This design was run with modified .lib files in place of the original ASAP7 PDK's. Gate delays, capacitances and power were changed (see the excerpt below), so these are not the results of the original ASAP7. The PDK's .lef, .gds and wire RC files are unchanged.

===== config.mk =====
export PLATFORM = asap7
export DESIGN_NAME = pc_unit_flat
export DESIGN_NICKNAME = d
export VERILOG_FILES = /design/src/rtl/pc_unit_if.sv /design/src/rtl/pc_unit.sv /design/src/flat_wrapper.sv
export SDC_FILE = /design/constraint.sdc
export NUM_CORES = 1
export LEC_CHECK = 0
export BC_NLDM_LIB_FILES = /design/modified/asap7sc7p5t_AO_RVT_FF_nldm_211120.lib /design/modified/asap7sc7p5t_INVBUF_RVT_FF_nldm_220122.lib /design/modified/asap7sc7p5t_OA_RVT_FF_nldm_211120.lib /design/modified/asap7sc7p5t_SIMPLE_RVT_FF_nldm_211120.lib /design/modified/asap7sc7p5t_SEQ_RVT_FF_nldm_220123.lib
export BUFFER_PORTS_ARGS = -buffer_cell BUFx4_ASAP7_75t_R
export CAP_MARGIN = 20
export CORE_ASPECT_RATIO = 1.25
export CORE_UTILIZATION = 55
export CORNER = BC
export DETAILED_ROUTE_END_ITERATION = 12
export GPL_ROUTABILITY_DRIVEN = 0
export HOLD_SLACK_MARGIN = 15.0
export PLACE_DENSITY_LB_ADDON = 0.1
export SLEW_MARGIN = 20
export SYNTH_ARGS = -nofsm -noshare
export SYNTH_HDL_FRONTEND = slang
export SYNTH_SLANG_ARGS = --single-unit

===== constraint.sdc =====
# times in ps, capacitances in fF
create_clock -name clk -period 550 [get_ports clk]
set_input_delay 27.5 -clock clk [delete_from_list [all_inputs] [get_ports clk]]
set_output_delay 27.5 -clock clk [all_outputs]
set_load 10 [all_outputs]

===== src/rtl/pc_unit_if.sv =====
// Fetch-side bundle between the fetch controller (master) and the program-counter
// unit (slave): control strobes in, PC and return-stack status out.
interface pc_unit_if #(
  parameter int WIDTH     = 32,
  parameter int RAS_DEPTH = 4
);
  localparam int CNT_W = $clog2(RAS_DEPTH) + 1;

  logic             pc_en;
  logic             trap;
  logic             redirect_valid;
  logic [WIDTH-1:0] redirect_target;
  logic             ras_push;
  logic             ras_pop;

  logic [WIDTH-1:0] pc_out;
  logic [WIDTH-1:0] pc_plus;
  logic [WIDTH-1:0] ras_top;
  logic [CNT_W-1:0] ras_count;
  logic             ras_empty;
  logic             ras_full;
  logic             misalign;
  logic             ras_underflow;

  modport master (
    output pc_en, trap, redirect_valid, redirect_target, ras_push, ras_pop,
    input  pc_out, pc_plus, ras_top, ras_count, ras_empty, ras_full,
           misalign, ras_underflow
  );

  modport slave (
    input  pc_en, trap, redirect_valid, redirect_target, ras_push, ras_pop,
    output pc_out, pc_plus, ras_top, ras_count, ras_empty, ras_full,
           misalign, ras_underflow
  );
endinterface


===== src/rtl/pc_unit.sv =====
// Program-counter unit: selects next PC from trap, redirect, return-stack pop or
// sequential increment, and keeps a circular return-address stack.
module pc_unit #(
  parameter int               WIDTH      = 32,
  parameter logic [WIDTH-1:0] RESET_VEC  = '0,
  parameter logic [WIDTH-1:0] TRAP_VEC   = WIDTH'('h4),
  parameter int               INC        = 4,
  parameter int               ALIGN_BITS = 2,
  parameter int               RAS_DEPTH  = 4
) (
  input  logic     clk,
  input  logic     rst,
  pc_unit_if.slave bus
);
  localparam int PTR_W = $clog2(RAS_DEPTH);
  localparam int CNT_W = PTR_W + 1;
  localparam logic [WIDTH-1:0] ALIGN_MASK =
    ~((WIDTH'(1) << ALIGN_BITS) - WIDTH'(1));

  function automatic logic [WIDTH-1:0] align_tgt(input logic [WIDTH-1:0] t);
    return t & ALIGN_MASK;
  endfunction

  function automatic logic [CNT_W-1:0] sat_inc(input logic [CNT_W-1:0] c);
    return (c == CNT_W'(RAS_DEPTH)) ? c : c + CNT_W'(1);
  endfunction

  logic [WIDTH-1:0] pc_q, pc_d;
  logic [PTR_W-1:0] ptr_q, ptr_d;
  logic [CNT_W-1:0] cnt_q, cnt_d;
  logic             misalign_q, misalign_d;
  logic             uflow_q, uflow_d;
  logic [WIDTH-1:0] ras_q [RAS_DEPTH];

  logic             wr_en;
  logic [PTR_W-1:0] wr_idx;
  logic [WIDTH-1:0] pc_plus;
  logic [WIDTH-1:0] ras_top;
  logic             ras_empty;

  assign pc_plus   = pc_q + WIDTH'(INC);
  assign ras_empty = (cnt_q == '0);
  assign ras_top   = ras_empty ? '0 : ras_q[ptr_q];

  always_comb begin
    pc_d       = pc_q;
    ptr_d      = ptr_q;
    cnt_d      = cnt_q;
    misalign_d = 1'b0;
    uflow_d    = 1'b0;
    wr_en      = 1'b0;
    wr_idx     = ptr_q;
    if (bus.trap) begin
      // Trap wins even over a stall; return stack is flushed but ptr kept.
      pc_d  = align_tgt(TRAP_VEC);
      cnt_d = '0;
    end else if (bus.pc_en) begin
      if (bus.redirect_valid) begin
        pc_d       = align_tgt(bus.redirect_target);
        misalign_d = ((bus.redirect_target & ~ALIGN_MASK) != '0);
      end else if (bus.ras_push && bus.ras_pop && !ras_empty) begin
        pc_d  = align_tgt(ras_top);
        wr_en = 1'b1;
      end else if (bus.ras_push) begin
        pc_d   = pc_plus;
        wr_en  = 1'b1;
        wr_idx = ptr_q + PTR_W'(1);
        ptr_d  = ptr_q + PTR_W'(1);
        cnt_d  = sat_inc(cnt_q);
      end else if (bus.ras_pop && !ras_empty) begin
        pc_d  = align_tgt(ras_top);
        ptr_d = ptr_q - PTR_W'(1);
        cnt_d = cnt_q - CNT_W'(1);
      end else begin
        pc_d    = pc_plus;
        uflow_d = bus.ras_pop;
      end
    end
  end

  always_ff @(posedge clk) begin
    if (rst) begin
      pc_q       <= RESET_VEC;
      ptr_q      <= '0;
      cnt_q      <= '0;
      misalign_q <= 1'b0;
      uflow_q    <= 1'b0;
    end else begin
      pc_q       <= pc_d;
      ptr_q      <= ptr_d;
      cnt_q      <= cnt_d;
      misalign_q <= misalign_d;
      uflow_q    <= uflow_d;
    end
  end

  // Stack storage carries no reset; occupancy is tracked by cnt_q alone.
  always_ff @(posedge clk) begin
    if (wr_en) ras_q[wr_idx] <= pc_plus;
  end

  assign bus.pc_out        = pc_q;
  assign bus.pc_plus       = pc_plus;
  assign bus.ras_top       = ras_top;
  assign bus.ras_count     = cnt_q;
  assign bus.ras_empty     = ras_empty;
  assign bus.ras_full      = (cnt_q == CNT_W'(RAS_DEPTH));
  assign bus.misalign      = misalign_q;
  assign bus.ras_underflow = uflow_q;
endmodule


===== src/flat_wrapper.sv =====
// flat-port wrapper written by rule: the top's interface ports become plain ports
module pc_unit_flat 
#(
  parameter int               WIDTH      = 32,
  parameter logic [WIDTH-1:0] RESET_VEC  = '0,
  parameter logic [WIDTH-1:0] TRAP_VEC   = WIDTH'('h4),
  parameter int               INC        = 4,
  parameter int               ALIGN_BITS = 2,
  parameter int               RAS_DEPTH  = 4
)
  (clk, rst, bus_pc_en, bus_trap, bus_redirect_valid, bus_redirect_target, bus_ras_push, bus_ras_pop, bus_pc_out, bus_pc_plus, bus_ras_top, bus_ras_count, bus_ras_empty, bus_ras_full, bus_misalign, bus_ras_underflow);
  pc_unit_if #(.WIDTH(WIDTH), .RAS_DEPTH(RAS_DEPTH)) bus_i ();
  input  logic clk;
  input  logic rst;
  input wire logic [$bits(bus_i.pc_en)-1:0] bus_pc_en;
  input wire logic [$bits(bus_i.trap)-1:0] bus_trap;
  input wire logic [$bits(bus_i.redirect_valid)-1:0] bus_redirect_valid;
  input wire logic [$bits(bus_i.redirect_target)-1:0] bus_redirect_target;
  input wire logic [$bits(bus_i.ras_push)-1:0] bus_ras_push;
  input wire logic [$bits(bus_i.ras_pop)-1:0] bus_ras_pop;
  output wire logic [$bits(bus_i.pc_out)-1:0] bus_pc_out;
  output wire logic [$bits(bus_i.pc_plus)-1:0] bus_pc_plus;
  output wire logic [$bits(bus_i.ras_top)-1:0] bus_ras_top;
  output wire logic [$bits(bus_i.ras_count)-1:0] bus_ras_count;
  output wire logic [$bits(bus_i.ras_empty)-1:0] bus_ras_empty;
  output wire logic [$bits(bus_i.ras_full)-1:0] bus_ras_full;
  output wire logic [$bits(bus_i.misalign)-1:0] bus_misalign;
  output wire logic [$bits(bus_i.ras_underflow)-1:0] bus_ras_underflow;
  assign bus_i.pc_en = bus_pc_en;
  assign bus_i.trap = bus_trap;
  assign bus_i.redirect_valid = bus_redirect_valid;
  assign bus_i.redirect_target = bus_redirect_target;
  assign bus_i.ras_push = bus_ras_push;
  assign bus_i.ras_pop = bus_ras_pop;
  assign bus_pc_out = bus_i.pc_out;
  assign bus_pc_plus = bus_i.pc_plus;
  assign bus_ras_top = bus_i.ras_top;
  assign bus_ras_count = bus_i.ras_count;
  assign bus_ras_empty = bus_i.ras_empty;
  assign bus_ras_full = bus_i.ras_full;
  assign bus_misalign = bus_i.misalign;
  assign bus_ras_underflow = bus_i.ras_underflow;
  pc_unit #(.WIDTH(WIDTH), .RESET_VEC(RESET_VEC), .TRAP_VEC(TRAP_VEC), .INC(INC), .ALIGN_BITS(ALIGN_BITS), .RAS_DEPTH(RAS_DEPTH)) u_core (.clk(clk), .rst(rst), .bus(bus_i));
endmodule

===== asap7_excerpts/config.mk =====
# Excerpt of asap7/config.mk
# A value set with ?= is a default, which the design's own settings replace.
export DONT_USE_CELLS          = *x1p*_ASAP7* *xp*_ASAP7*
export DONT_USE_CELLS          += SDF* ICG*
export IO_PLACER_H             ?= M4
export IO_PLACER_V             ?= M5
export MIN_ROUTING_LAYER       ?= M2
export MIN_CLK_ROUTING_LAYER   ?= M4
export MAX_ROUTING_LAYER       ?= M7

===== asap7_excerpts/tech.lef =====
# Excerpt of asap7/lef/asap7_tech_1x_201209.lef
LAYER M2
  TYPE ROUTING ;
  DIRECTION HORIZONTAL ;
  WIDTH 0.018 ;
  PITCH 0.045 0.036 ;
END M2
LAYER M3
  TYPE ROUTING ;
  DIRECTION VERTICAL ;
  PITCH 0.036 ;
  WIDTH 0.018 ;
END M3
LAYER M4
  TYPE ROUTING ;
  DIRECTION HORIZONTAL ;
  PITCH 0.048 ;
  WIDTH 0.024 ;
END M4
LAYER M5
  TYPE ROUTING ;
  DIRECTION VERTICAL ;
  PITCH 0.048 ;
  WIDTH 0.024 ;
END M5
LAYER M6
  TYPE ROUTING ;
  DIRECTION HORIZONTAL ;
  PITCH 0.064 ;
  WIDTH 0.032 ;
END M6
LAYER M7
  TYPE ROUTING ;
  DIRECTION VERTICAL ;
  PITCH 0.064 ;
  WIDTH 0.032 ;
  TYPE ROUTING ;
  DIRECTION VERTICAL ;
END M7
# Excerpt of asap7/lef/asap7sc7p5t_28_R_1x_220121a.lef
SITE asap7sc7p5t
  CLASS CORE ;
  SIZE 0.054 BY 0.270 ;
END asap7sc7p5t

===== asap7_excerpts/setRC.tcl =====
# Excerpt of asap7/setRC.tcl
# kohm/um and fF/um, for estimates until the routed wires are extracted.
set_layer_rc -layer M2 -resistance 4.62311E-02 -capacitance 1.84542E-01
set_layer_rc -layer M3 -resistance 3.63251E-02 -capacitance 1.53955E-01
set_layer_rc -layer M4 -resistance 2.03083E-02 -capacitance 1.89434E-01
set_layer_rc -layer M5 -resistance 1.93005E-02 -capacitance 1.71593E-01
set_layer_rc -layer M6 -resistance 1.18619E-02 -capacitance 1.76146E-01
set_layer_rc -layer M7 -resistance 1.25311E-02 -capacitance 1.47030E-01
set_wire_rc -signal -resistance 3.23151E-02 -capacitance 1.73323E-01
set_wire_rc -clock -resistance 5.13971E-02 -capacitance 1.44549E-01

===== asap7_excerpts/modified/cells.lib =====
/* Modified .lib (not the original ASAP7 values) */
/* An excerpt, not the whole library; the values are the modified ones that the flow read. It holds,
   for a selection of cell families, the type with the most total area after synthesis of the first
   run. It also covers part of the worst setup path after layout of the first run. Delay tables are
   given for some arcs of that path, cut to the rows and columns near its slews and loads. Of an
   arc's conditions, only those that set its delay on the path are kept. The other tables are
   samples, cut to their first index points. All files have the units and conditions of the first.
   Other cells, attributes and tables are omitted. */
/* /design/modified/asap7sc7p5t_AO_RVT_FF_nldm_211120.lib (modified) */
library (asap7sc7p5t_AO_RVT_FF_nldm_211120) {
  delay_model : table_lookup;
  capacitive_load_unit (1,ff);
  leakage_power_unit : "1pW";
  time_unit : "1ps";
  voltage_unit : "1V";
  input_threshold_pct_fall : 50;
  input_threshold_pct_rise : 50;
  nom_voltage : 0.77;
  output_threshold_pct_fall : 50;
  output_threshold_pct_rise : 50;
  slew_lower_threshold_pct_fall : 10;
  slew_lower_threshold_pct_rise : 10;
  slew_upper_threshold_pct_fall : 90;
  slew_upper_threshold_pct_rise : 90;
  lu_table_template (delay_template_7x7_x1) {
    variable_1 : input_net_transition;
    variable_2 : total_output_net_capacitance;
  }
  cell (AO21x1_ASAP7_75t_R) {
    area : 0.08748;
    leakage_power () {
      value : 41.8277;
    }
    pin (Y) {
      direction : output;
      function : "(A1 * A2) + (B)";
      timing () {
        related_pin : "A1";
        timing_sense : positive_unate;
        timing_type : combinational;
        cell_rise (delay_template_7x7_x1) {
          index_1 ("5, 10");
          index_2 ("0.72, 1.44, 2.88");
          values ( \
            "9.8444, 11.6605, 14.9134", \
            "10.5454, 12.3644, 15.613" \
          );
        }
      }
    }
    pin (A1) {
      direction : input;
      capacitance : 0.688209;
    }
    pin (A2) {
      direction : input;
      capacitance : 0.703932;
    }
    pin (B) {
      direction : input;
      capacitance : 0.704254;
    }
  }
}
/* /design/modified/asap7sc7p5t_INVBUF_RVT_FF_nldm_220122.lib (modified) */
library (asap7sc7p5t_INVBUF_RVT_FF_nldm_211120) {
  lu_table_template (delay_template_7x7_x1) {
    variable_1 : input_net_transition;
    variable_2 : total_output_net_capacitance;
  }
  cell (BUFx2_ASAP7_75t_R) {
    area : 0.0729;
    leakage_power () {
      value : 46.9684;
    }
    pin (Y) {
      direction : output;
      function : "A";
    }
    pin (A) {
      direction : input;
      capacitance : 0.813629;
    }
  }
  cell (BUFx4_ASAP7_75t_R) {
    area : 0.10206;
    pin (Y) {
      direction : output;
      function : "A";
      timing () {
        related_pin : "A";
        timing_sense : positive_unate;
        timing_type : combinational;
        cell_fall (delay_template_7x7_x1) {
          index_1 ("20, 40");
          index_2 ("5.76, 11.52");
          values ( \
            "19.8889, 23.093", \
            "24.5891, 27.821" \
          );
        }
      }
    }
    pin (A) {
      direction : input;
      capacitance : 0.820572;
    }
  }
  cell (INVx1_ASAP7_75t_R) {
    area : 0.04374;
    leakage_power () {
      value : 18.2651;
    }
    pin (Y) {
      direction : output;
      function : "!A";
      timing () {
        related_pin : "A";
        timing_sense : negative_unate;
        timing_type : combinational;
        cell_rise (delay_template_7x7_x1) {
          index_1 ("5, 10, 20");
          index_2 ("0.72, 1.44, 2.88");
          values ( \
            "5.86879, 8.10032, 12.47", \
            "7.5389, 10.0005, 14.3505", \
            "9.90243, 13.1722, 18.3247" \
          );
        }
      }
    }
    pin (A) {
      direction : input;
      capacitance : 0.717902;
    }
  }
}
/* /design/modified/asap7sc7p5t_OA_RVT_FF_nldm_211120.lib (modified) */
library (asap7sc7p5t_OA_RVT_FF_nldm_211120) {
  lu_table_template (delay_template_7x7_x1) {
    variable_1 : input_net_transition;
    variable_2 : total_output_net_capacitance;
  }
  power_lut_template (power_template_7x7_x1) {
    variable_1 : input_transition_time;
    variable_2 : total_output_net_capacitance;
  }
  cell (OA21x2_ASAP7_75t_R) {
    area : 0.10206;
    leakage_power () {
      value : 85.243;
    }
    pin (Y) {
      direction : output;
      function : "(A1 * B) + (A2 * B)";
      timing () {
        related_pin : "A1";
        timing_sense : positive_unate;
        timing_type : combinational;
        cell_rise (delay_template_7x7_x1) {
          index_1 ("5, 10");
          index_2 ("1.44, 2.88, 5.76");
          values ( \
            "10.7305, 12.4666, 15.4406", \
            "11.7331, 13.4697, 16.4413" \
          );
        }
      }
      internal_power () {
        related_pin : "B";
        when : "(!A1 * A2)";
        rise_power (power_template_7x7_x1) {
          index_1 ("5, 10");
          index_2 ("1.44, 2.88, 5.76");
          values ( \
            "0.210045, 0.219765, 0.230597", \
            "0.204337, 0.213413, 0.22482" \
          );
        }
      }
    }
    pin (A1) {
      direction : input;
      capacitance : 0.593623;
    }
    pin (A2) {
      direction : input;
      capacitance : 0.62255;
    }
    pin (B) {
      direction : input;
      capacitance : 0.610868;
    }
  }
}
/* /design/modified/asap7sc7p5t_SIMPLE_RVT_FF_nldm_211120.lib (modified) */
library (asap7sc7p5t_SIMPLE_RVT_FF_nldm_250407) {
  lu_table_template (delay_template_7x7) {
    variable_1 : input_net_transition;
    variable_2 : total_output_net_capacitance;
  }
  power_lut_template (power_template_7x7) {
    variable_1 : input_transition_time;
    variable_2 : total_output_net_capacitance;
  }
  cell (AND2x2_ASAP7_75t_R) {
    area : 0.08748;
    cell_leakage_power : 51.1781;
    leakage_power () {
      value : 51.1781;
    }
    pin (Y) {
      direction : output;
      function : "(A * B)";
      timing () {
        related_pin : "A";
        timing_sense : positive_unate;
        timing_type : combinational;
        cell_rise (delay_template_7x7) {
          index_1 ("5, 10");
          index_2 ("1.44, 2.88, 5.76");
          values ( \
            "17.7384, 20.7757, 26.0151", \
            "18.9223, 21.9568, 27.1893" \
          );
        }
      }
    }
    pin (A) {
      direction : input;
      capacitance : 0.808704;
    }
    pin (B) {
      direction : input;
      capacitance : 0.825126;
    }
  }
  cell (NAND2x1_ASAP7_75t_R) {
    area : 0.08748;
    cell_leakage_power : 54.0369;
    leakage_power () {
      value : 54.0369;
    }
    pin (Y) {
      direction : output;
      function : "(!A) + (!B)";
      timing () {
        related_pin : "A";
        timing_sense : negative_unate;
        timing_type : combinational;
        cell_rise (delay_template_7x7) {
          index_1 ("5, 10");
          index_2 ("0.72, 1.44");
          values ( \
            "6.04885, 7.61062", \
            "7.3273, 8.8984" \
          );
        }
      }
      internal_power () {
        related_pin : "B";
        rise_power (power_template_7x7) {
          index_1 ("5, 10, 20");
          index_2 ("0.72, 1.44, 2.88");
          values ( \
            "0.189064, 0.206708, 0.222852", \
            "0.172438, 0.187746, 0.205551", \
            "0.16656, 0.175718, 0.188003" \
          );
        }
      }
    }
    pin (A) {
      direction : input;
      capacitance : 1.44583;
    }
    pin (B) {
      direction : input;
      capacitance : 1.44794;
    }
  }
  cell (NOR2x1_ASAP7_75t_R) {
    area : 0.08748;
    cell_leakage_power : 27.5237;
    leakage_power () {
      value : 27.5237;
    }
    pin (Y) {
      direction : output;
      function : "(!A * !B)";
      timing () {
        related_pin : "A";
        timing_sense : negative_unate;
        timing_type : combinational;
        cell_rise (delay_template_7x7) {
          index_1 ("5, 10, 20");
          index_2 ("0.72, 1.44, 2.88");
          values ( \
            "4.46188, 5.70414, 8.13384", \
            "5.26333, 6.54524, 8.9871", \
            "6.29585, 7.82425, 10.5375" \
          );
        }
      }
    }
    pin (A) {
      direction : input;
      capacitance : 1.05676;
    }
    pin (B) {
      direction : input;
      capacitance : 1.07106;
    }
  }
  cell (OR2x2_ASAP7_75t_R) {
    area : 0.08748;
    cell_leakage_power : 89.7112;
    leakage_power () {
      value : 89.7112;
    }
    pin (Y) {
      direction : output;
      function : "(A) + (B)";
    }
    pin (A) {
      direction : input;
      capacitance : 0.82099;
    }
    pin (B) {
      direction : input;
      capacitance : 0.81802;
    }
  }
  cell (OR3x2_ASAP7_75t_R) {
    area : 0.10206;
    pin (Y) {
      direction : output;
      function : "(A) + (B) + (C)";
      timing () {
        related_pin : "A";
        timing_sense : positive_unate;
        timing_type : combinational;
        cell_fall (delay_template_7x7) {
          index_1 ("40, 80");
          index_2 ("2.88, 5.76, 11.52, 23.04");
          values ( \
            "31.0165, 35.1847, 42.1606, 54.6566", \
            "38.0887, 42.3934, 49.5357, 62.2224" \
          );
        }
      }
    }
    pin (A) {
      direction : input;
      capacitance : 0.936037;
    }
    pin (B) {
      direction : input;
      capacitance : 0.876782;
    }
    pin (C) {
      direction : input;
      capacitance : 0.920073;
    }
  }
  cell (OR5x1_ASAP7_75t_R) {
    area : 0.11664;
    pin (Y) {
      direction : output;
      function : "(A) + (B) + (C) + (D) + (E)";
      timing () {
        related_pin : "A";
        timing_sense : positive_unate;
        timing_type : combinational;
        cell_fall (delay_template_7x7) {
          index_1 ("20, 40");
          index_2 ("5.76, 11.52, 23.04, 46.08");
          values ( \
            "39.7335, 52.6854, 76.7107, 123.724", \
            "44.1929, 57.1974, 81.1956, 128.209" \
          );
        }
      }
    }
    pin (A) {
      direction : input;
      capacitance : 0.811296;
    }
    pin (B) {
      direction : input;
      capacitance : 0.747144;
    }
    pin (C) {
      direction : input;
      capacitance : 0.744278;
    }
    pin (D) {
      direction : input;
      capacitance : 0.744858;
    }
    pin (E) {
      direction : input;
      capacitance : 0.803158;
    }
  }
  cell (XNOR2x1_ASAP7_75t_R) {
    area : 0.17496;
    pin (Y) {
      direction : output;
      function : "(A * B) + (!A * !B)";
      timing () {
        related_pin : "B";
        timing_sense : positive_unate;
        timing_type : combinational;
        when : "A";
        cell_fall (delay_template_7x7) {
          index_1 ("5, 10, 20");
          index_2 ("2.88, 5.76, 11.52");
          values ( \
            "19.3026, 25.7746, 38.4276", \
            "21.1177, 27.6028, 40.2706", \
            "24.3529, 30.8605, 43.5185" \
          );
        }
      }
    }
    pin (A) {
      direction : input;
      capacitance : 1.73166;
    }
    pin (B) {
      direction : input;
      capacitance : 1.75022;
    }
  }
  cell (XNOR2x2_ASAP7_75t_R) {
    area : 0.16038;
    cell_leakage_power : 66.377;
    leakage_power () {
      value : 66.377;
    }
    pin (Y) {
      direction : output;
      function : "(A * B) + (!A * !B)";
    }
    pin (A) {
      direction : input;
      capacitance : 1.11471;
    }
    pin (B) {
      direction : input;
      capacitance : 1.04477;
    }
  }
}
/* /design/modified/asap7sc7p5t_SEQ_RVT_FF_nldm_220123.lib (modified) */
library (asap7sc7p5t_SEQ_RVT_FF_nldm_220123) {
  lu_table_template (delay_template_7x7) {
    variable_1 : input_net_transition;
    variable_2 : total_output_net_capacitance;
  }
  power_lut_template (passive_power_template_7x1) {
    variable_1 : input_transition_time;
  }
  cell (DFFHQNx1_ASAP7_75t_R) {
    area : 0.2916;
    leakage_power () {
      value : 75.349;
    }
    pin (QN) {
      direction : output;
      function : "IQN";
      timing () {
        related_pin : "CLK";
        timing_sense : non_unate;
        timing_type : rising_edge;
        cell_fall (delay_template_7x7) {
          index_1 ("5, 10");
          index_2 ("5.76, 11.52");
          values ( \
            "32.7766, 42.382", \
            "33.7701, 43.366" \
          );
        }
      }
    }
    pin (CLK) {
      direction : input;
      capacitance : 0.490689;
      internal_power () {
        when : "(!D * !QN)";
        fall_power (passive_power_template_7x1) {
          index_1 ("5, 10");
          values ( \
            "0.897824, 0.890577" \
          );
        }
      }
    }
    pin (D) {
      direction : input;
      capacitance : 0.584069;
    }
    ff (IQN,IQNN) {
      clocked_on : "CLK";
      next_state : "!D";
    }
  }
}

# results with the modified .lib
; ---- After elaboration in Yosys (flattened, before gate mapping)
; Memory sizes are Yosys's and may differ from the RTL's. A register that Yosys moved wholly into a read port is not among the register bits.
; Cells that the tools add are included.
[op_classes]
addsub = 5
reduce_logical = 13
bitwise = 4
n_eq_ne = 2
muxes = 26
[ops]
columns = cell, count
row1 = $mux W32, 5
row2 = $add A32 B3 Y32 const B, 1
row3 = $reduce_bool A32 Y1, 1
row4 = $mux W2, 9
row5 = $mux W3, 5
row6 = $reduce_and A5 Y1, 2
row7 = $mux W1, 7
row8 = $reduce_or A7 Y1, 1
row9 = $not A1 Y1, 4
row10 = $reduce_bool A2 Y1, 2
row11 = $reduce_or A4 Y1, 1
row12 = $add A3 B1 Y3 const B, 1
row13 = $eq A3 B3 Y1 const B, 1
row14 = $logic_and A1 B1 Y1, 3
row15 = $logic_not A3 Y1, 1
row16 = $sub A3 B1 Y3 const B, 1
row17 = $add A2 B1 Y2 const B, 1
row18 = $ne A2 B2 Y1 const B, 1
row19 = $reduce_or A2 Y1, 1
row20 = $sub A2 B1 Y2 const B, 1
row21 = $logic_not A1 Y1, 1
[totals]
ff_bits = 39
output_inout_bits = 103
memories = 1
ramBits = 128
word_cells = 57
[mem_list]
columns = memory, words, width, rd, rd_ports_with_merged_regs, write_ports, line
row1 = u_core.ras_q, 4, 32, 1, 1, 1, pc_unit.sv:33  ; logic [WIDTH-1:0] ras_q [RAS_DEPTH];

; ---- Longest topological paths before layout
; Gate-level depths: netlist of the first run.
[logic_depth]
ltp_word = 9
depth_mapped = 9

; ---- Worst setup path after synthesis of the first run
; No wires, ideal clock.
[synth_path]
kind = flip-flop to flip-flop
start = register u_core.pc_q[2], in the netlist u_core.bus.pc_out[2]
end = register u_core.pc_q[25], in the netlist u_core.bus.pc_out[25]
path_stages_with_launch = 6
t_required_ps = 540.1
path_buffers = 0
arrival_time_ps = 214.2
slack_ps = 325.9
path_cell_list = DFFHQNx1 -> OR5x1 -> OR3x2 -> OR4x1 -> XNOR2x1 -> AO32x1
[synth_between]
elab_chain_len = 5
[synth_lines]
columns = element, line
row1 = "start, declared", pc_unit.sv:28  ; logic [WIDTH-1:0] pc_q, pc_d;
row2 = "start signal, assigned", pc_unit.sv:89  ; pc_q <= pc_d;
row3 = $add A32 B3 Y32 *, pc_unit.sv:41  ; assign pc_plus = pc_q + WIDTH'(INC);
row4 = via bus_pc_plus[25], flat_wrapper.sv:22  ; output wire logic [$bits(bus_i.pc_plus)-1:0] bus_pc_plus;
row5 = $mux W32, pc_unit.sv:70  ; end else if (bus.ras_pop && !ras_empty) begin
row6 = $mux W32 *, pc_unit.sv:64  ; end else if (bus.ras_push) begin
row7 = $mux W32 *, pc_unit.sv:61  ; end else if (bus.ras_push && bus.ras_pop && !ras_empty) begin
row8 = $mux W32 *, pc_unit.sv:58  ; if (bus.redirect_valid) begin
; The timed path passes the listed nets; every way through them passes the cells marked *.
; A chain may end at the register's enable or synchronous reset.

; ---- Worst setup path after layout of the first run
[layout_path]
start = register u_core.pc_q[2], in the netlist u_core.bus.pc_out[2]
end = output port bus_pc_plus[31]
[layout_between]
elab_chain_len = 1
[layout_lines]
columns = element, line
row1 = $add A32 B3 Y32, pc_unit.sv:41
row2 = "end, declared", flat_wrapper.sv:22
; Every way passes these cells.

; ---- The excerpt's cells in the synthesized netlist of the first run
[synth_cell_usage]
columns = cell, count, total_area_um2
row1 = DFFHQNx1, 169, 49.280
row2 = OA21x2, 152, 15.513
row3 = NAND2x1, 168, 14.697
row4 = BUFx2, 68, 4.957
row5 = AND2x2, 45, 3.937
row6 = INVx1, 84, 3.674
row7 = AO21x1, 36, 3.149
row8 = XNOR2x2, 18, 2.887
row9 = OR2x2, 28, 2.449
row10 = OR5x1, 7, 0.816
row11 = NOR2x1, 6, 0.525
row12 = XNOR2x1, 3, 0.525
row13 = OR3x2, 3, 0.306
row14 = other types (18), 209, 24.596
row15 = total, 996, 127.313

; ---- Slew, load and delay along the final worst setup path of the first run
; Extracted parasitics: loads include the wires, and delays are computed at the effective capacitance, not at the whole load.
[layout_launch]
kind = flip-flop to output port
launch_clock_arrival_ps = 52.6
[layout_path_arcs]
columns = cell, pins, edge_in_out, input_wire_delay_ps, in_slew_ps, load_cap_fF, cell_delay_ps
row1 = DFFHQNx1, CLK -> QN, rise -> fall, 0.0, 10.0, 9.36, 39.2
row2 = OR5x1, A -> Y, fall -> fall, 0.5, 38.2, 14.93, 60.9
row3 = OR3x2, A -> Y, fall -> fall, 6.3, 79.2, 17.14, 53.8
row4 = OR3x2, A -> Y, fall -> fall, 2.7, 48.5, 4.36, 34.3
row5 = XNOR2x1, B -> Y, fall -> fall, 1.0, 17.5, 4.87, 27.7
row6 = BUFx4, A -> Y, fall -> fall, 0.8, 31.0, 10.15, 24.5
[layout_capture]
arrival_time_ps = 305.0
t_required_ps = 522.5
slack_ps = 217.5

# results with the modified .lib
==> flow_summary_export.csv, run 1 <==
group,metric,value,unit
clocking,post-cts-setup-buffers,0,
power_and_ir_drop,power.total,1.367,mW
detailed_routing,wl_m2,1162,um
detailed_routing,wl,3063,um
clocking,clock_path_buffers,2,
detailed_routing,first_pass_iters,4,
detailed_routing,drc,0,
layout,fillers,1231,
synthesis,synth_area_leaders,"DFFHQNx1 39%, OA21x2 12%, NAND2x1 12%",
die,io_pins,142,
global_routing,grt_pass1_vias,9107,
detailed_routing,ant_nets,0,
sta,hold_viol,0,
hold_path,min_to,"u_core.bus.pc_out[11]",
hold_path,worstHoldStart,"bus_redirect_target[11]",
power_and_ir_drop,p_sw,0.3656,mW
setup_path,endpoint_kind,"primary output",
global_routing,grt_max_degree,58,
sta,worst_slew_pin_slew,197.9,ps
clocking,cts_tree,"built",
setup_path,start_kind,"register",
detailed_routing,dr_wl_m4,283,um
clocking,clock_sinks,169,
synthesis,yosysMostFrequentCell,"DFFHQNx1",
synthesis,synth_top_area_share,38.71,%
synthesis,syn_area,127.3,um^2
setup_path,arrival,305,ps
sta,rsz0062_at_grt,"no",
sta,setup_tns,0,ps
layout,drive_above_1_share,48.34,%
sta,fin_crit_sh,60.46,%
sta,maxSlewViolCount,0,
die,die_w,15.61,um
power_and_ir_drop,seqPwrFrac,53.8,%
clocking,clk_pin_slew,10,ps
synthesis,synth.distinct_cells,31,
setup_path,reg2reg_depth,6,
layout,final_cells,1297,
placed_design,dp.cells,1198,
hold_path,hold_depth,4,
clocking,h-tree-depth,4,
setup_path,required,523,ps
power_and_ir_drop,p_int,1.001,mW
power_and_ir_drop,swShare,26.75,%
detailed_routing,vias,9833,
sta,fin_skew,4.898,ps
detailed_routing,avgRoutedWirePerCell,2.362,um
detailed_routing,drtIter0Drc,192,
power_and_ir_drop,powerDensity,8991,mW/mm^2
synthesis,synth_area_leader_cell,"DFFHQNx1",
synthesis,synth_cells,996,
power_and_ir_drop,clockPowerShare,29.1,%
hold_path,hold_class,"input pin to register",
die,core-area,226.9,um^2
die,dieHeight,19.01,um
sta,maxSlewHeadroom,38.15,%
sta,hold_ws,17.48,ps
setup_path,r2r_setup_slack,271,ps
synthesis,ys_ff_latch,169,
synthesis,yosys-top-cells-count,"169 x DFFHQNx1, 168 x NAND2x1, 152 x OA21x2, 84 x INVx1, 68 x BUFx2",
clocking,post_cts_resized,0,
synthesis,ys_seq_area_share,38.71,%
setup_path,critPathKind,"register to primary output",
global_routing,overflow,0,
power_and_ir_drop,power_frac_comb,17.1,%
global_routing,grt_pass1_wl,4736,um
synthesis,yosysWarningCount,1,
sta,fin_crit,332.5,ps
detailed_routing,dr_wl_m3,1540,um
synthesis,async_reset_ff_share,0,%
setup_path,cp_max_fo,15,
die,die-area,296.7,um^2
layout,diodes,0,
clocking,worst_skew_pair.late_latency,54,ps
die,initial_core_util,56.11,%
power_and_ir_drop,p_leak,65.75,nW
layout,syn2layout_area_growth,19.40,%
clocking,clockRootBuffer,"BUFx4",
global_routing,track_usage,12.46,%
power_and_ir_drop,peakVddDrop,3145,uV
sta,fmax,3007,MHz
clocking,cts_buffers,17,
placed_design,place_hpwl,2022,um
setup_path,rr_endpoint,"u_core.ras_q[0][17]",
sta,setup_viol,0,
synthesis,syn-num-nets,1035,
synthesis,synth_ff_type,"DFFHQNx1",
job,drv_cap,0,
detailed_routing,vias_per_cell,7.581,
layout,finalNetCount,1199,
outcome,status,"complete, no violations",
die,row_count,62,
synthesis,synth_area_per_cell,0.1278,um^2
setup_path,r2r_start,"u_core.bus.ras_count[0]",
clocking,ctsHoldBuffers,64,
detailed_routing,route.top_layer_used,"M5",
placed_design,numPortBuffers,141,
==> worst max path at each step <==
stage / from / cells past startpoint / to
after CTS: register / 5 / bus_ras_top[18]
after global routing: u_core.bus.pc_out[2] / 5 / bus_pc_plus[31]
after global placement: register / 6 / bus_ras_top[18]
final: u_core.bus.pc_out[2] / 5 / bus_pc_plus[31]
after floorplan: u_core.bus.pc_out[2] / 5 / u_core.bus.pc_out[25]
after detailed placement: register / 5 / bus_ras_top[18]
==> layer usage <==
layer  vias to the layer above  GRT usage, %
M7                           -             0
M6                           0             0
M5                           0         2.815
M4                         103         3.068
M3                         593         26.26
M2                        5385         28.30
M1                        3752             -
==> power by group through the flow <==
stage | Sequential (mW) | Combinational [mW] | Clock, mW
after global routing | 0.737 | 0.242 | 0.411
after CTS | 0.736 | 0.233 | 0.399
after floorplan | 0.747 | 0.187 | 0
after global placement | 0.752 | 0.217 | 0
after detailed placement | 0.751 | 0.222 | 0
final | 0.735 | 0.234 | 0.398
==> placed cells by master (no fill, tap or decap), drive strengths merged, types with 2 or more instances in the layout <==
master,n
AO21,36
NAND3,2
AND3,7
AOI211,5
BUF,238
AO32,16
OAI21,32
DFFHQN,169
AND4,7
OR2,28
OA211,56
AO221,8
NOR2,6
OR5,8
AND2,45
XNOR2,21
OR3,26
AOI21,2
NAND2,168
INV,97
OR4,12
AO222,8
OA21,152
AO22,20
==> flip-flops by register name, summed over array words and instances, names as in the netlist, named ones only <==
signal,count
u_core.ras_q,128
u_core.bus.pc_out,32
u_core.bus.ras_count,3
u_core.ptr_q,2
u_core.bus.misalign,1
u_core.bus.ras_underflow,1
==> critical path, cell delays in order, from the launching register on <==
cell and delay, ps:
DFFHQNx1 39, OR5x1 61, OR3x2 54, OR3x2 34, XNOR2x1 28, BUFx4 25
==> stage by stage <==
step                setup WS (ps)  utilization (%)  area (um^2)
floorplan                   325.9                -        127.3
global placement            245.5            61.80        140.2
detailed placement          248.6            62.59        142.0
CTS                         193.1            66.84        151.6
global route                210.1            67.00        152.0
finish                      217.5            67.00        152.0
==> cell type report <==
| type | instances | area, um^2 | area share (%) |
|---|---|---|---|
| Multi-Input combinational cell | 668 | 68.82 | 45.27 |
| Inverter | 84 | 3.674 | 2.417 |
| Tap cell | 124 | 3.616 | 2.379 |
| Clock inverter | 14 | 1.487 | 0.9783 |
| Timing Repair Buffer | 220 | 21.64 | 14.23 |
| Sequential cell | 169 | 49.30 | 32.43 |
| Clock buffer | 18 | 3.485 | 2.292 |
==> cells by family (layout without fill, tap and decap cells) <==
logic type / Yosys count / in the layout / synth area share [%]
XOR/XNOR: 22 / 22 / 2.806
AND/OR/NAND/NOR: 309 / 309 / 21.79
buffers and inverters: 159 / 336 / 7.261
AO/OA/AOI/OAI: 337 / 337 / 29.43
flip-flops: 169 / 169 / 38.71
No activity file was read; power rests on OpenSTA's default activity.
==> run 2: changes to the inputs <==
- ABC_AREA: unset -> 1
- CORE_UTILIZATION: 55 -> 54
- clock period: 550 -> 300 ps (I/O delays scaled with it)
# results with the modified .lib
==> run 2 against run 1 <==
Against the previous run:
- clock skew grew 0.38 ps
- area after synthesis grew 17%
- flip-flop and latch count is the same
- worst hold slack gained 0.82 ps
- via count grew 15%
- design area grew 19%
- clock-buffer cell count shrank 1
- clock power grew 110%
- cell count grew 24%
- critical path depth grew 1
- die area grew 17%
- global-route usage shrank 0.14 points
==> flow_summary_export.csv, run 2 <==
group,metric,value,unit
detailed_routing,ant_nets,0,
setup_path,cp_max_fo,62,
setup_path,start_kind,"register",
global_routing,grt_pass1_wl,5454,um
setup_path,required,285,ps
synthesis,synth-simple-area-share,26.38,%
synthesis,synth_top_area_share,33.19,%
sta,fin_crit_sh,92.43,%
sta,worst_slew_pin_slew,220.9,ps
hold_path,hold_class,"input pin to register",
clocking,clockRootBuffer,"BUFx4",
clocking,cts_tree,"built",
placed_design,numPortBuffers,141,
detailed_routing,wl,3519,um
clocking,post_cts_resized,0,
synthesis,synth.distinct_cells,29,
layout,drive_above_1_share,37.40,%
clocking,post-cts-setup-buffers,0,
setup_path,crit_slowest_cell,"AO21x1",
detailed_routing,dr_wl_m3,1943,um
job,drv_cap,0,
synthesis,synth_area_leaders,"DFFHQNx1 33%, OAI21x1 12%, NOR2x1 12%",
detailed_routing,vias,11280,
synthesis,synth-xor-area-share,1.836,%
power_and_ir_drop,seqPwrFrac,48.8,%
synthesis,yosys-top-cells-count,"199 x NOR2x1, 169 x DFFHQNx1, 156 x OAI21x1, 123 x INVx1, 120 x OA21x2",
global_routing,track_usage,12.32,%
synthesis,yosys.area_share.adder,0,%
setup_path,crit_chain,"BUFx3, AO21x1, AO21x1, NAND2x1, AND2x2, BUFx4",
sta,fin_crit,277.3,ps
layout,syn2layout_area_growth,22.34,%
detailed_routing,wl_m2,1255,um
setup_path,arrival,262,ps
power_and_ir_drop,p_sw,0.8481,mW
synthesis,yosysMostFrequentCell,"NOR2x1",
sta,setup_ws,22.70,ps
clocking,cts_buffers,17,
layout,mostFrequentLayoutCell,"NOR2x1",
sta,fmax,3606,MHz
detailed_routing,drtIter0Drc,206,
synthesis,syn-num-nets,1236,
sta,maxSlewViolCount,0,
synthesis,async_reset_ff_share,0,%
global_routing,grt_pass1_vias,10490,
synthesis,ys_seq_area_share,33.19,%
layout,diodes,0,
layout,largest_reg_flops,128,
clocking,worst_skew_pair.late_latency,54,ps
power_and_ir_drop,powerDensity,15330,mW/mm^2
power_and_ir_drop,swShare,30.45,%
synthesis,synth_comb_area_leader,"compound AO/OA/AOI/OAI gates",
setup_path,endpoint_kind,"primary output",
detailed_routing,vias_per_cell,6.998,
sta,fin_skew,5.279,ps
die,die-area,345.7,um^2
power_and_ir_drop,peakVddDrop,6490,uV
detailed_routing,first_pass_iters,3,
setup_path,reg2reg_depth,9,
detailed_routing,drc,0,
detailed_routing,avgRoutedWirePerCell,2.183,um
sta,setup_tns,0,ps
die,initial_core_util,54.66,%
die,io_pins,142,
synthesis,synth_area_per_cell,0.1240,um^2
sta,rsz0062_at_grt,"no",
hold_path,hold_depth,6,
synthesis,synth_cells,1197,
synthesis,synth_area_leader_cell,"DFFHQNx1",
outcome,status,"complete, no violations",
placed_design,place_ws,60.65,ps
sta,hold_viol,0,
clocking,clock_sinks,169,
synthesis,syn_area,148.5,um^2
global_routing,overflow,0,
layout,finalNetCount,1502,
die,die_w,16.83,um
layout,final_cell_mix,"199 x NOR2x1, 169 x DFFHQNx1, 164 x BUFx2, 156 x OAI21x1, 142 x BUFx4",
clocking,clock_path_buffers,2,
die,row_count,68,
power_and_ir_drop,clockPowerShare,29.4,%
clocking,clk_pin_slew,11,ps
synthesis,synth-compound-area-share,30.40,%
setup_path,critPathKind,"register to primary output",
power_and_ir_drop,p_int,1.937,mW
global_routing,grt_max_degree,63,
sta,setup_viol,0,
die,dieHeight,20.54,um
die,core-area,271.7,um^2
power_and_ir_drop,power_frac_comb,21.7,%
power_and_ir_drop,p_leak,66.98,nW
detailed_routing,dr_wl_m4,243,um
sta,maxSlewHeadroom,30.98,%
synthesis,ys_ff_latch,169,
setup_path,path_common_cell,"AO21x1",
setup_path,slowest_delay,31,ps
synthesis,yosysWarningCount,1,
placed_design,place_hpwl,2473,um
synthesis,synth_ff_type,"DFFHQNx1",
clocking,h-tree-depth,4,
layout,top_register,"u_core.ras_q",
setup_path,r2r_setup_slack,42,ps
[run 2: changes by cell type after synthesis, moves of 27 or more]
cell | before | now
OA21x2 | 152 | 120
OA211x2 | 56 | 2
NAND2x1 | 168 | 94
AOI21x1 | 2 | 31
NOR2x1 | 6 | 199
AO21x1 | 36 | 63
NOR3x1 | 0 | 58
INVx1 | 84 | 123
OAI21x1 | 32 | 156
[run 2: cells by family after synthesis]
group | Yosys count
AOI/OAI and AO/OA | 410
xor gates and xnor gates | 17
buffers and inverters | 210
DFF | 169
and+or+nand+nor | 391
[run 2: worst max-delay path: cells and delay by family, from the launching register on]
family,cells,cell delay [ps]
DFF,1,27
and+or+nand+nor,2,31
buffers and inverters,2,37
AOI/OAI and AO/OA,2,45
[run 2: power groups by stage]
stage          clock network (mW)  logic (mW)  registers (mW)
5_1_grt                     0.850       0.626            1.37
3_3_place_gp                    0       0.553            1.39
3_5_place_dp                    0       0.556            1.39
4_1_cts                     0.826       0.603            1.36
6_report                    0.820       0.605            1.36
2_1_floorplan                   0       0.469            1.38
[run 2: repair_timing]
item | CTS | global route
endpoints found under the setup margin | 0 | 0
hold buffers | 164 | 0
endpoints found under the hold margin | 39 | 0
[run 2: layout make-up]
class,count,area [um^2]
inverters,131,5.949
clock buffers,17,3.368
clock inverters,15,3.630
flip-flops and latches,169,49.28
multi-input cells,818,87.04
repair buffers,326,28.42
fillers,1459,90.00
well taps,136,3.966
[run 2: path summary, 6_finish.rpt]
path | startpoint | to
hold / removal | bus_redirect_target[2] | u_core.bus.pc_out[2]
hold reg to reg | u_core.ras_q[3][12] | u_core.ras_q[3][12]
setup reg to reg | u_core.bus.ras_count[0] | u_core.ras_q[3][27]
setup / recovery | register | bus_ras_top[5]
[run 2: per-stage QoR]
step / hold WS, ps / instance area [um^2] / power, mW / cells / utilization (%)
floorplan: 18.04 / 148.5 / 1.854 / 1197 / -
global placement: 21.88 / 162.7 / 1.945 / 1416 / 59.89
detailed placement: 22.01 / 162.7 / 1.949 / 1416 / 59.89
CTS: 16.29 / 181.7 / 2.791 / 1612 / 66.87
global route: 16.47 / 181.7 / 2.842 / 1612 / 66.87
finish: 18.30 / 181.7 / 2.786 / 1612 / 66.87
[run 2: layer usage]
metal  track usage, %  vias up  part of all wire (%)
M1                  -     4435                     -
M2              25.88     6271                    36
M3              27.94      485                    55
M4              2.836       90                   6.9
M5              2.401        0                   2.2
M6                  0        0                     0
M7                  0        -                     0
==> run 3: changes to the inputs <==
- ABC_AREA: 1 -> unset
- CORE_UTILIZATION: 54 -> 53
- PLACE_DENSITY_LB_ADDON: 0.1 -> 0.25
# results with the modified .lib
==> run 3 against run 2 <==
Against the previous run:
- global-route usage increased by 0.32 points
- via count decreased by 9.3%
- combinational power is 27% lower
- routed wire length decreased by 10%
- worst hold slack got worse by 1.8 ps
- critical path depth fell by 1
- sequential power about the same
- fmax down 0.56%
- critical endpoint is now bus_pc_plus[25]
- largest cell class unchanged
- largest power group unchanged
==> flow_summary_export.csv, run 3 (synthesis gave the netlist of run 1 again) <==
group,metric,value,unit
outcome,status,"complete, no violations",
detailed_routing,ant_nets,0,
setup_path,start_kind,"register",
hold_path,worstHoldStart,"bus_redirect_target[15]",
clocking,worst_skew_pair.late_latency,54,ps
clocking,clk_pin_slew,10,ps
sta,worst_slew_pin_slew,156.9,ps
hold_path,hold_depth,6,
clocking,clock_path_buffers,2,
power_and_ir_drop,p_leak,66.58,nW
setup_path,crit_chain,"OR5x2, OR3x2, OR4x1, XNOR2x1, BUFx4",
clocking,cts_buffers,17,
setup_path,required,285,ps
die,die_w,15.86,um
clocking,post_cts_resized,0,
global_routing,grt_pass1_wl,4905,um
layout,syn2layout_area_growth,22.29,%
sta,fin_crit_sh,92.95,%
setup_path,endpoint_kind,"primary output",
detailed_routing,wl,3156,um
global_routing,grt_max_degree,54,
sta,fin_skew,4.409,ps
layout,largest_reg_flops,128,
sta,setup_ws,21.15,ps
die,io_pins,142,
layout,drive_above_1_share,51.01,%
detailed_routing,vias,10240,
layout,fillers,1255,
clocking,post-cts-setup-buffers,0,
layout,finalNetCount,1259,
global_routing,grt_pass1_vias,9616,
sta,maxSlewHeadroom,50.95,%
sta,rsz0062_at_grt,"no",
detailed_routing,first_pass_iters,4,
clocking,clockRootBuffer,"BUFx4",
setup_path,reg2reg_depth,7,
die,core-area,235.1,um^2
sta,fin_crit,278.9,ps
sta,setup_viol,0,
setup_path,crit_slowest_cell,"OR5x2",
die,die-area,306.6,um^2
setup_path,cp_max_fo,15,
clocking,cts_tree,"built",
layout,top_register,"u_core.ras_q",
hold_path,hold_class,"input pin to register",
job,drv_cap,0,
setup_path,r2r_setup_slack,72,ps
die,dieHeight,19.33,um
detailed_routing,avgRoutedWirePerCell,2.322,um
sta,maxSlewViolCount,0,
sta,fmax,3586,MHz
power_and_ir_drop,peakVddDrop,6940,uV
clocking,h-tree-depth,4,
die,row_count,63,
global_routing,track_usage,12.64,%
setup_path,slowest_delay,45,ps
sta,setup_tns,0,ps
detailed_routing,drtIter0Drc,168,
detailed_routing,drc,0,
die,initial_core_util,54.14,%
layout,diodes,0,
power_and_ir_drop,powerDensity,16420,mW/mm^2
sta,hold_viol,0,
detailed_routing,vias_per_cell,7.533,
setup_path,path_delay_family,"simple AND/OR/NAND/NOR gates",
placed_design,place_hpwl,2090,um
clocking,ctsHoldBuffers,117,
setup_path,r2r_start,"u_core.bus.ras_count[0]",
global_routing,overflow,0,
placed_design,place_ws,79.08,ps
setup_path,path_buf_inv,1,
setup_path,arrival,264,ps
setup_path,rr_endpoint,"u_core.bus.pc_out[24]",
layout,final_cell_mix,"168 x NAND2x1, 168 x DFFHQNx1, 152 x OA21x2, 142 x BUFx4, 117 x BUFx2",
setup_path,critPathKind,"register to primary output",
hold_path,min_to,"u_core.bus.pc_out[15]",
placed_design,numPortBuffers,141,
clocking,clock_sinks,169,
[run 3: layout make-up]
cell class	instances	area, um^2	share of cell area (%)
timing repair buffer	280	25.19	16.18
clock buffer	23	4.184	2.688
inverter	84	3.674	2.360
sequential	169	49.30	31.66
multi-input combinational	668	68.82	44.20
tap	126	3.674	2.360
clock inverter	9	0.8456	0.5432
[run 3: worst min-delay path, stage by stage]
cell	delay [ps]
BUFx2	8
BUFx4	13
BUFx2	9
AO22x1	11
BUFx2	9
OA21x2	11
[run 3: worst max-delay path by stage]
stage	startpoint	endpoint	depth (start not counted)
floorplan	u_core.bus.pc_out[2]	u_core.bus.pc_out[25]	5
global placement	u_core.bus.pc_out[8]	bus_pc_plus[31]	5
detailed placement	u_core.bus.pc_out[8]	bus_pc_plus[31]	5
CTS	u_core.bus.pc_out[8]	bus_pc_plus[31]	5
global route	u_core.bus.pc_out[7]	bus_pc_plus[31]	5
finish	u_core.bus.pc_out[8]	bus_pc_plus[25]	5
[run 3: power by group]
| group | switching, mW | internal [mW] |
|---|---|---|
| Clock | 0.364 | 0.401 |
| Sequential | 0.101 | 1.25 |
| Combinational | 0.199 | 0.245 |
| Total | 0.664 | 1.89 |
[run 3: through the flow]
step	std cells	utilization [%]	area, um^2	hold WS (ps)	power [mW]
after floorplan	996	-	127.3	21.78	1.712
after global placement	1210	60.44	142.1	22.88	1.780
after detailed placement	1210	60.44	142.1	23.10	1.783
after CTS	1359	66.21	155.7	15.03	2.558
after global routing	1359	66.21	155.7	15.08	2.601
final	1359	66.21	155.7	16.53	2.556
[run 3: routing by layer]
| layer | vias up | wire, um | part of all wire [%] | track usage, % |
|---|---|---|---|---|
| M7 | - | 0 | 0 | 0 |
| M6 | 0 | 0 | 0 | 0 |
| M5 | 0 | 104 | 3.3 | 3.251 |
| M4 | 120 | 352 | 11 | 3.303 |
| M3 | 715 | 1597 | 51 | 26.47 |
| M2 | 5530 | 1102 | 35 | 28.33 |
| M1 | 3872 | - | - | - |
